## config.mk

```make
export PLATFORM = ihp-sg13g2
export DESIGN_NAME = counter_event_monitor
export DESIGN_NICKNAME = d
export VERILOG_FILES = /design/src/rtl/counter_event_monitor.sv
export SDC_FILE = /design/constraint.sdc
export NUM_CORES = 1
export LEC_CHECK = 0
export BUFFER_PORTS_ARGS = -buffer_cell sg13g2_buf_2
export CAP_MARGIN = 20
export CORE_AREA = 20 20 83 86
export DETAILED_ROUTE_END_ITERATION = 10
export DIE_AREA = 0 0 103 106
export PLACE_DENSITY = 0.78
export SYNTH_ARGS = -nofsm -noshare
export SYNTH_HDL_FRONTEND = slang
export SYNTH_SLANG_ARGS = --single-unit
```

## constraint.sdc

```tcl
create_clock -name clk -period 2.43 [get_ports clk]
set_clock_uncertainty 0.2 [all_clocks]
set_input_delay 0.243 -clock clk [delete_from_list [all_inputs] [get_ports clk]]
set_output_delay 0.243 -clock clk [all_outputs]
set_load 0.005 [all_outputs]
```

## src/rtl/counter_event_monitor.sv

```systemverilog
// counter_event_monitor
// Sits downstream of an N-bit up/down counter with parallel load. It detects
// counting wrap-arounds (not loads), keeps a saturating wrap tally, and raises
// a sticky compare-match interrupt through an IDLE/ARMED/HOLD state machine.
//
// Optional build feature: define COUNTER_EVENT_MONITOR_MISS_EN to add the
// miss_cnt output, a saturating count of hits that arrive while an interrupt
// is already pending (state HOLD) and the counter has moved.
module counter_event_monitor #(
    parameter int N = 4,
    parameter int W = 8
) (
    input  logic         clk,
    input  logic         reset_n,
    input  logic [N-1:0] count_q,
    input  logic         cnt_load,
    input  logic         cnt_up_down_n,
    input  logic         arm,
    input  logic         cmp_wr,
    input  logic [N-1:0] cmp_data,
    input  logic         irq_ack,
    input  logic         wrap_clr,
    output logic         match_pulse,
    output logic         wrap_pulse,
    output logic         irq,
    output logic [W-1:0] wrap_cnt,
    output logic [1:0]   state_o
`ifdef COUNTER_EVENT_MONITOR_MISS_EN
    ,
    output logic [7:0]   miss_cnt
`endif
);

    typedef enum logic [1:0] {
        IDLE  = 2'b00,
        ARMED = 2'b01,
        HOLD  = 2'b10
    } state_t;

    localparam logic [N-1:0] ALL_ONES  = {N{1'b1}};
    localparam logic [N-1:0] ALL_ZEROS = {N{1'b0}};
    localparam logic [W-1:0] WRAP_MAX  = {W{1'b1}};

    state_t         state_reg;
    logic [N-1:0]   prev_q_reg;
    logic           prev_load_reg;
    logic           prev_dir_reg;
    logic           prev_valid_reg;
    logic [N-1:0]   cmp_val_reg;

    logic           up_wrap;
    logic           down_wrap;
    logic           wrap_det;
    logic           hit;

    // One-cycle history of the counter output and the controls that produced
    // the current value; prev_valid masks the first cycle after reset.
    always_ff @(posedge clk or negedge reset_n) begin
        if (!reset_n) begin
            prev_q_reg     <= ALL_ZEROS;
            prev_load_reg  <= 1'b0;
            prev_dir_reg   <= 1'b0;
            prev_valid_reg <= 1'b0;
        end else begin
            prev_q_reg     <= count_q;
            prev_load_reg  <= cnt_load;
            prev_dir_reg   <= cnt_up_down_n;
            prev_valid_reg <= 1'b1;
        end
    end

    // A wrap is a counting step across the boundary; loads never count.
    assign up_wrap   = prev_dir_reg  && (prev_q_reg == ALL_ONES)  && (count_q == ALL_ZEROS);
    assign down_wrap = !prev_dir_reg && (prev_q_reg == ALL_ZEROS) && (count_q == ALL_ONES);
    assign wrap_det  = prev_valid_reg && !prev_load_reg && (up_wrap || down_wrap);

    assign hit = (count_q == cmp_val_reg);

    // Registered wrap pulse and saturating tally; a clear that coincides with
    // a wrap keeps that wrap, so the tally restarts at one.
    always_ff @(posedge clk or negedge reset_n) begin
        if (!reset_n) begin
            wrap_pulse <= 1'b0;
            wrap_cnt   <= '0;
        end else begin
            wrap_pulse <= wrap_det;
            if (wrap_clr) begin
                wrap_cnt <= wrap_det ? W'(1) : '0;
            end else if (wrap_det && (wrap_cnt != WRAP_MAX)) begin
                wrap_cnt <= wrap_cnt + W'(1);
            end
        end
    end

    // Compare value; a write takes effect for matching on the next cycle.
    always_ff @(posedge clk or negedge reset_n) begin
        if (!reset_n) begin
            cmp_val_reg <= ALL_ZEROS;
        end else if (cmp_wr) begin
            cmp_val_reg <= cmp_data;
        end
    end

    // Arm/hold state machine with registered match pulse and sticky irq.
    // In ARMED, dropping arm beats a hit; in HOLD, an ack beats a hit.
    always_ff @(posedge clk or negedge reset_n) begin
        if (!reset_n) begin
            state_reg   <= IDLE;
            match_pulse <= 1'b0;
            irq         <= 1'b0;
        end else begin
            match_pulse <= 1'b0;
            case (state_reg)
                IDLE: begin
                    if (arm) begin
                        state_reg <= ARMED;
                    end
                end
                ARMED: begin
                    if (!arm) begin
                        state_reg <= IDLE;
                    end else if (hit) begin
                        state_reg   <= HOLD;
                        match_pulse <= 1'b1;
                        irq         <= 1'b1;
                    end
                end
                HOLD: begin
                    if (irq_ack) begin
                        state_reg <= arm ? ARMED : IDLE;
                        irq       <= 1'b0;
                    end
                end
                default: begin
                    state_reg <= IDLE;
                    irq       <= 1'b0;
                end
            endcase
        end
    end

    assign state_o = state_reg;

`ifdef COUNTER_EVENT_MONITOR_MISS_EN
    logic count_changed;

    assign count_changed = (count_q != prev_q_reg);

    // Hits that land while an interrupt is pending are tallied as misses,
    // but only when the counter has actually moved onto the compare value.
    always_ff @(posedge clk or negedge reset_n) begin
        if (!reset_n) begin
            miss_cnt <= 8'd0;
        end else if (wrap_clr) begin
            miss_cnt <= 8'd0;
        end else if ((state_reg == HOLD) && hit && count_changed && (miss_cnt != 8'hFF)) begin
            miss_cnt <= miss_cnt + 8'd1;
        end
    end
`endif

endmodule

```

==> results by group, run 1 <==
Outcome
  • Status: finished clean

Setup path
  • Crit path required time: 2320 ps
  • CP max stage delay: 360 ps
  • Crit-path slowest cell: dlygate4sd3_1
  • Worst-path maximum fanout: 8
  • Critical Path AT: between 1500 and 2000 ps
  • Setup CP Type: in -> reg
  • CP Buf/Inv Count: 3
  • Family with the most delay on the worst path: buffers and inverters
  • Crit-path cells: dlygate4sd3_1, buf_2, or2_1, nor4_2, a22oi_1, buf_1, nor3_1, mux2_1
  • Worst Setup End Kind: register
  • Startpoint Class: input pin

Clock network
  • PostCTS Resize Cnt: 0
  • H-tree Lvls: 2
  • CTS tree: built
  • Root buffer cell: buf_2
  • Cts hold-fix bufs: 7
  • Clock buffer depth: 2
  • Inserted Clock Buffers: 5
  • Clock transition at the registers of the reported paths: 70 ps
  • Latest clock arrival within the worst-skew pair: 200 ps
  • Sink Count: 24
  • Setup bufs post-CTS: 0

Power
  • P_int: 624 uW
  • IR drop worst, VDD: 0.00172 V
  • P per Cell Area: 305 mW/mm2
  • Sw frac: 0.142
  • Reg power frac: 0.767
  • Clock power share: 0.160
  • Combinational power share: 0.074
  • Switch Pwr: 104 uW
  • Pleak: 99.5 nW
  • Total Power: 728 uW

GRT
  • Vias in the first global route: 848
  • Initial antenna violation count: 0
  • First-pass GRT wire length: 5260 um
  • Congestion Overflow GR: 0
  • Total track usage: 0.0451
  • Pin count of the biggest net entering global routing: 9

Place
  • Post-placement setup slack: 837 ps
  • I/O Buffers: 28
  • Gp weighted congestion: 0.540
  • Post-DP Area: about 0.0022 mm2
  • DPL Wire Length: 2510 um

Timing
  • Hold slack final: 31.9 ps
  • Worst-Margin Slew: 327 ps
  • Max-fanout violation count: 0
  • Final worst path period share: 0.726
  • RSZ-0062 raised after global routing: no
  • Final Hold Viols: 0
  • Relative slew slack: 0.870
  • Fin. max-slew vios: 0
  • Setup WS post-layout: between 600 and 700 ps
  • Final setup viols: 0
  • Setup TNS: 0 ps
  • Fmax: 567 MHz
  • Post-route minimum period: ~1800 ps

Run
  • Max Cap Viol: 0

Detailed routing
  • DRT antenna net count: 0
  • Drt total wl: 3210 um
  • Drt via density: 5.73
  • DRC viols: 0
  • 1st-iter DRT viols: 64
  • Max layer used: Metal4
  • Drt wl/cell: 22.6 um
  • Total number of vias: 814
  • Drt first pass iters: 4
  • WL Metal4: roughly 77 um
  • Metal3 WL: 1380 um
  • Wire length on Metal2: about 1700 um

Synth
  • Synthesized cell area: around 0.0020 mm2
  • #FFs+latches synth: 24
  • Most used DFF post-synth: dfrbpq_1
  • Post-Syn Nets: 115
  • Top cells by area, synth: dfrbpq_1, mux2_1, o21ai_1
  • Number of library cell types mapped by synthesis: 28
  • Syn Area/Cell: 19.8 um2
  • Yosys warnings: 1
  • Most numerous cell in the Yosys netlist: dfrbpq_1
  • Leading area contributor after synthesis: dfrbpq_1
  • Synth cell count leaders: dfrbpq_1, o21ai_1, inv_1
  • Mapped Cells: 99
  • Register area share after synthesis: 0.599
  • Synth top area share: 0.599

Cells and area
  • Max reg flops: 8
  • Fin nets: 160
  • Reg area: 0.00118 mm2
  • Area Overhead vs Synth: 21.8%
  • Inserted Diodes: 0
  • Final Instance Area: between 0.002 and 0.0025 mm2
  • Fillers: 195
  • Fraction of layout cells with a size suffix above 1: 0.261
  • Footprint of the multi-input gates: between 700 and 800 um2

Floorplanning
  • Tap Cells: 0
  • Count of standard-cell rows: 16
  • Die area: 0.0109 mm2
  • I/O pin count: 29
  • Initial Utilization: 0.520
  • Core area: 0.00377 mm2
  • Die height: 106 um
  • Die span in x: 103 um

Worst hold path
  • Worst min path class: in -> async
==> cell families after synthesis <==
kind of cell              count (synthesis)  share of synthesized area
xor gates and xnor gates                  4                     0.0296
AOI/OAI and AO/OA                        16                     0.0786
and+or+nand+nor                          39                      0.203
muxes                                     6                     0.0555
DFF                                      24                      0.599
other                                     1                    0.00370
buffers and inverters                     9                     0.0305
==> final timing paths <==
check	start	to	slack, ps	cells past startpoint
min in group clk	cmp_data[1]	cmp_val_reg[1]	30	2
worst min register to register	irq	irq	120	1
worst min-delay path	reset_n	state_o[0]	30	1
max in group asynchronous	reset_n	cmp_val_reg[2]	1480	3
worst max register to register	prev_load_reg	wrap_cnt[4]	1000	6
worst max-delay path	count_q[1]	wrap_cnt[4]	670	8
==> layout by cell type (no fill, tap or decap), drive strengths merged, types with 4 or more instances in the layout <==
cell type / instances
mux2: 6
buf: 38
inv: 7
nand2b: 6
nor2: 6
o21ai: 9
dlygate4sd3: 7
a21oi: 4
xnor2: 4
dfrbpq: 24
nor3: 4
==> power by group through the flow <==
stage | logic, mW | registers [mW] | clock network, mW
2_1_floorplan | 0.0210 | 0.566 | 0
3_3_place_gp | 0.0464 | 0.567 | 0
3_5_place_dp | 0.0480 | 0.567 | 0
4_1_cts | 0.0548 | 0.558 | 0.119
5_1_grt | 0.0590 | 0.558 | 0.133
6_report | 0.0537 | 0.558 | 0.116
==> metal layers <==
metal	GRT usage	vias up
Metal1	-	446
Metal5	0	-
Metal2	0.119	343
Metal3	0.0688	25
Metal4	0	0
==> cell type report <==
cell class / count / share of cell area
multi-input cells: 65 / 0.301
flip-flops and latches: 24 / 0.492
tie cells: 1 / 0.00304
clock buffers: 5 / 0.0190
repair buffers: 40 / 0.169
inverters: 7 / 0.0159
==> per-stage QoR <==
stage,instances,utilization
finish,142,0.633
global route,142,0.633
CTS,142,0.633
detailed placement,130,0.591
global placement,130,0.591
floorplan,99,-
==> worst reg2reg max path, stage by stage, from the launching register on <==
cell and delay (ps):
dfrbpq_1 180, nand2b_2 110, nor4_2 140, a22oi_1 190, buf_1 180, nor3_1 150
mux2_1 180
Power figures use the tool's default switching activity.
==> inputs of run 2 (changes only) <==
==> constraint.sdc (replaced) <==
create_clock -name clk -period 1.85 [get_ports clk]
set_clock_uncertainty 0.2 [all_clocks]
set_input_delay 0.185 -clock clk [delete_from_list [all_inputs] [get_ports clk]]
set_output_delay 0.185 -clock clk [all_outputs]
set_load 0.005 [all_outputs]
==> run 2 against run 1 <==
Compared with the run above: sequential share of layout area shrank 1.8 points; via count increased by 2.2%; core utilization grew 2.4 points; final cell count rose by 4.2%; worst hold slack got worse by 19 ps; clock-buffer cell count is the same; critical endpoint is now wrap_cnt[6]; highest routed layer unchanged.
==> results by group, run 2 (synthesized netlist as in run 1, its figures left out) <==
Power
  • Combinational power share: 0.080
  • Reg power frac: 0.761
  • IR drop worst, VDD: 0.00344 V
  • P_int: between 800 and 900 uW
  • Switch Pwr: around 140 uW
  • Clock power share: 0.159
  • Sw frac: 0.143
  • Total Power: 963 uW
  • P per Cell Area: 388 mW/mm2
  • Pleak: 98.8 nW

Detailed routing
  • Max layer used: Metal4
  • 1st-iter DRT viols: 67
  • Drt total wl: 3420 um
  • DRC viols: 0
  • WL Metal4: about 82 um
  • Metal3 WL: about 1500 um
  • Drt wl/cell: 23.1 um
  • Total number of vias: 832
  • Drt via density: 5.62
  • DRT antenna net count: 0
  • Wire length on Metal2: 1880 um
  • Drt first pass iters: 4

Setup path
  • Worst-path maximum fanout: 7
  • CP max stage delay: about 370 ps
  • Crit-path slowest cell: dlygate4sd3_1
  • Top cell by count, worst path: buf_1
  • Critical Path AT: 1510 ps
  • Worst Setup End Kind: register
  • Startpoint Class: input pin
  • Crit-path cells: dlygate4sd3_1, buf_2, or2_1, nor4_2, a22oi_1, buf_1, buf_1, nand3b_1, a21oi_1
  • Crit path required time: 1730 ps
  • Setup CP Type: in -> reg
  • R2r setup slk: 440 ps

GRT
  • Pin count of the biggest net entering global routing: 9
  • First-pass GRT wire length: 5280 um
  • Congestion Overflow GR: 0
  • Vias in the first global route: approximately 830
  • Initial antenna violation count: 0
  • Total track usage: 0.0458

Place
  • DPL Wire Length: 2590 um
  • I/O Buffers: 28
  • Gp weighted congestion: 0.546
  • Post-DP Area: 0.00224 mm2

Floorplanning
  • Count of standard-cell rows: 16
  • Core area: 0.00377 mm2
  • I/O pin count: 29
  • Tap Cells: 0
  • Die area: 0.0109 mm2
  • Die height: 106 um
  • Initial Utilization: 0.520
  • Die span in x: 103 um

Clock network
  • H-tree Lvls: 2
  • Sink Count: 24
  • Inserted Clock Buffers: 5
  • Clock buffer depth: 2
  • Clock transition at the registers of the reported paths: roughly 70 ps
  • Root buffer cell: buf_2
  • PostCTS Resize Cnt: 0
  • Latest clock arrival within the worst-skew pair: 200 ps
  • CTS tree: built

Cells and area
  • Inserted Diodes: 0
  • Fillers: 176
  • Fin nets: 166
  • Fraction of layout cells with a size suffix above 1: 0.250
  • Commonest non-fill, non-tap cell in the layout: buf_2
  • Area Overhead vs Synth: 26.4%
  • Most frequent cells in the layout: buf_2, dfrbpq_1, dlygate4sd3_1, o21ai_1, inv_1
  • Max reg flops: 8
  • Final Instance Area: 0.00248 mm2

Timing
  • Final worst path period share: 0.881
  • Final Hold Viols: 0
  • Max-fanout violation count: 0
  • Fin. max-slew vios: 0
  • Relative slew slack: 0.866
  • RSZ-0062 raised after global routing: no
  • Hold slack final: 13.2 ps
  • Final setup viols: 0
  • Worst-Margin Slew: 337 ps
  • Setup TNS: 0 ps
  • Post-route minimum period: about 1600 ps
  • Fmax: 614 MHz

Worst hold path
  • Worst min path class: in -> reg

Outcome
  • Status: finished clean

Run
  • Max Cap Viol: 0
run 2: changes by cell type in the layout (fill, tap and decap cells not counted), sizes merged:
cell,change
buf,+1
dlygate4sd3,+5
run 2: worst paths after layout:
kind,startpoint,endpoint,cells after the start
setup reg to reg,wrap_cnt[1],wrap_cnt[3],5
min in group asynchronous,reset_n,state_o[1],1
hold reg to reg,irq,irq,1
setup / recovery,count_q[1],wrap_cnt[6],9
max in group asynchronous,reset_n,wrap_cnt[5],2
hold / removal,wrap_clr,wrap_cnt[4],3
run 2: area by class of cell:
cell class,count,area [um2],area share
Clock buffer,5,45.4,0.0183
Multi-Input combinational cell,65,719,0.290
Tie cell,1,7.26,0.00293
Sequential cell,24,1180,0.474
Timing Repair Buffer,46,494,0.199
Inverter,7,38.1,0.0154
run 2: worst max-delay path: cells and delay by family:
family	cells	cell delay [ps]
buffers and inverters	4	760
and+or+nand+nor	3	360
AOI/OAI and AO/OA	2	210
run 2: what timing repair did:
action                                  4_1_cts  5_1_grt
hold buffers                                 11        1
hold endpoints to repair                     12        1
endpoints found under the setup margin        0        0
setup buffers                                 0        0
run 2: metal layers:
metal,GRT usage,up-vias
Metal1,-,457
Metal2,0.125,361
Metal3,0.0658,14
Metal4,0.00138,0
Metal5,0,-
run 2: through the flow:
step           instances  worst slack [ps]  utilization
2_1_floorplan         99               602            -
3_3_place_gp         131               449        0.593
3_5_place_dp         131               401        0.593
4_1_cts              147               241        0.652
5_1_grt              148               186        0.657
6_report             148               220        0.657
run 2: power groups by stage:
stage	clock network, mW	registers [mW]	logic (mW)
after detailed placement	0	0.745	0.0627
final	0.153	0.732	0.0770
after global placement	0	0.744	0.0615
after floorplan	0	0.743	0.0275
after CTS	0.156	0.733	0.0768
after global routing	0.175	0.733	0.0839
==> inputs of run 3 (changes only) <==
--- a/config.mk
+++ b/config.mk
@@ -8,6 +8,7 @@
 export BUFFER_PORTS_ARGS = -buffer_cell sg13g2_buf_2
 export CAP_MARGIN = 20
 export CORE_AREA = 20 20 83 86
+export CTS_BUF_LIST = sg13g2_buf_16
 export DETAILED_ROUTE_END_ITERATION = 10
 export DIE_AREA = 0 0 103 106
 export PLACE_DENSITY = 0.78
==> run 3 against run 2 <==
Compared with the run above: non-clock buffer count shrank 6; combinational power shrank 8.2%; largest power group unchanged; via count shrank 3.2%; clock power grew to 3.5 times the previous value; register-to-register slack is essentially flat; sequential share of layout area shrank 1.5 points; sequential power grew 1%; final area grew 3.4%; setup slack lost 71 ps; first-iteration DRC count shrank 33%.
==> results by group, run 3 (synthesized netlist as in run 1, its figures left out) <==
Floorplanning
  • Tap Cells: 0
  • Count of standard-cell rows: 16
  • Die span in x: between 100 and 150 um
  • Die height: between 100 and 150 um
  • Die area: between 0.01 and 0.015 mm2
  • I/O pin count: 29
  • Initial Utilization: 0.520
  • Core area: roughly 0.0038 mm2

Setup path
  • Worst Setup End Kind: register
  • Startpoint Class: input pin
  • Setup CP Type: in -> reg
  • CP max stage delay: between 300 and 400 ps
  • Crit-path slowest cell: dlygate4sd3_1
  • CP Buf/Inv Count: 4
  • Critical Path AT: about 1500 ps
  • Crit-path cells: dlygate4sd3_1, buf_2, or2_1, nor4_2, a22oi_1, buf_1, buf_1, nand3b_1, a21oi_1
  • Crit path required time: about 1700 ps
  • R2r setup slk: 450 ps
  • Critical Path Sink: wrap_cnt[6]
  • R2r endpoint: wrap_cnt[3]
  • Reg-to-reg startpoint: wrap_cnt[1]
  • Top cell by count, worst path: buf_1
  • Family with the most delay on the worst path: buffers and inverters
  • WP depth: 9
  • FF-to-FF path depth: 5
  • Critical path origin: count_q[1]
  • Worst-path maximum fanout: 7

Clock network
  • Setup bufs post-CTS: 0
  • PostCTS Resize Cnt: 0
  • Cts hold-fix bufs: 6
  • Inserted Clock Buffers: 5
  • Clock buffer depth: 2
  • Clock transition at the registers of the reported paths: 20 ps
  • Latest clock arrival within the worst-skew pair: 130 ps
  • Sink Count: 24
  • H-tree Lvls: 2
  • CTS tree: built
  • Root buffer cell: buf_16

Outcome
  • Status: finished clean

GRT
  • Total track usage: 0.0461
  • Congestion Overflow GR: 0
  • Initial antenna violation count: 0
  • First-pass GRT wire length: 5290 um
  • Pin count of the biggest net entering global routing: 9
  • Vias in the first global route: 824

Place
  • I/O Buffers: 28
  • DPL Wire Length: 2590 um
  • Gp weighted congestion: ~0.55

Cells and area
  • Most frequent cells in the layout: buf_2, dfrbpq_1, o21ai_1, inv_1
  • Commonest non-fill, non-tap cell in the layout: buf_2
  • Post-layout util: 0.679
  • Fin nets: 160
  • Max reg flops: 8
  • Inserted Diodes: 0
  • Area Overhead vs Synth: 30.6%
  • Fraction of layout cells with a size suffix above 1: 0.261

Detailed routing
  • DRC viols: 0
  • Total number of vias: just over 800
  • DRT antenna net count: 0
  • Drt total wl: 3410 um
  • Drt wl/cell: 24.0 um
  • Drt first pass iters: 3
  • Drt via density: roughly 5.7
  • 1st-iter DRT viols: 45

Timing
  • Final worst path period share: 0.919
  • Final Hold Viols: 0
  • Setup TNS: 0 ps
  • Worst-Margin Slew: between 300 and 400 ps
  • Final setup viols: 0
  • Max-fanout violation count: 0
  • Fmax: 588 MHz
  • Relative slew slack: 0.864
  • Fin. max-slew vios: 0
  • RSZ-0062 raised after global routing: no
  • Post-route minimum period: 1700 ps

Worst hold path
  • Worst min path class: in -> reg

Power
  • Combinational power share: 0.052
  • Sw frac: 0.136
  • Switch Pwr: 183 uW
  • P_int: 1.16 mW
  • Pleak: about 95 nW
  • Clock power share: 0.398
  • P per Cell Area: 526 mW/mm2
  • IR drop worst, VDD: between 0.004 and 0.005 V
  • Reg power frac: 0.549

Run
  • Max Cap Viol: 0
-- run 3: cell type report --
| class | count | area, um2 |
|---|---|---|
| fillers | 180 | 1210 |
| flip-flops and latches | 24 | 1180 |
| clock buffers | 5 | 227 |
| inverters | 7 | 38.1 |
| repair buffers | 40 | 396 |
| multi-input cells | 65 | 719 |
| tie cells | 1 | 7.26 |
-- run 3: worst min-delay path by stage --
stage / start / endpoint / slack (ps) / depth (start not counted)
global placement: cnt_up_down_n / prev_dir_reg / 80 / 1
global route: arm / state_o[0] / 9 / 2
floorplan: cnt_up_down_n / prev_dir_reg / 20 / 0
finish: arm / state_o[0] / 8 / 2
CTS: arm / state_o[0] / 4 / 2
detailed placement: cnt_load / prev_load_reg / 80 / 1
-- run 3: power groups by stage --
stage / registers [mW] / logic, mW / clock network, mW
finish: 0.740 / 0.0707 / 0.537
CTS: 0.741 / 0.0721 / 0.546
global route: 0.743 / 0.0772 / 0.560
floorplan: 0.743 / 0.0275 / 0
detailed placement: 0.745 / 0.0627 / 0
global placement: 0.744 / 0.0615 / 0
-- run 3: routing by layer --
metal	vias up	track usage	wire length, um
Metal1	444	-	-
Metal2	355	0.130	1950
Metal3	6	0.0648	1440
Metal4	0	0	21
Metal5	-	0	0
-- run 3: through the flow --
stage	worst slack [ps]	power, mW	hold slack [ps]	std cells	area (um2)
2_1_floorplan	602	0.771	17.2	99	1960
3_3_place_gp	449	0.806	76.7	131	2240
3_5_place_dp	401	0.808	76.7	131	2240
4_1_cts	169	1.36	3.71	142	2560
5_1_grt	102	1.38	8.56	142	2560
6_report	150	1.35	8.03	142	2560
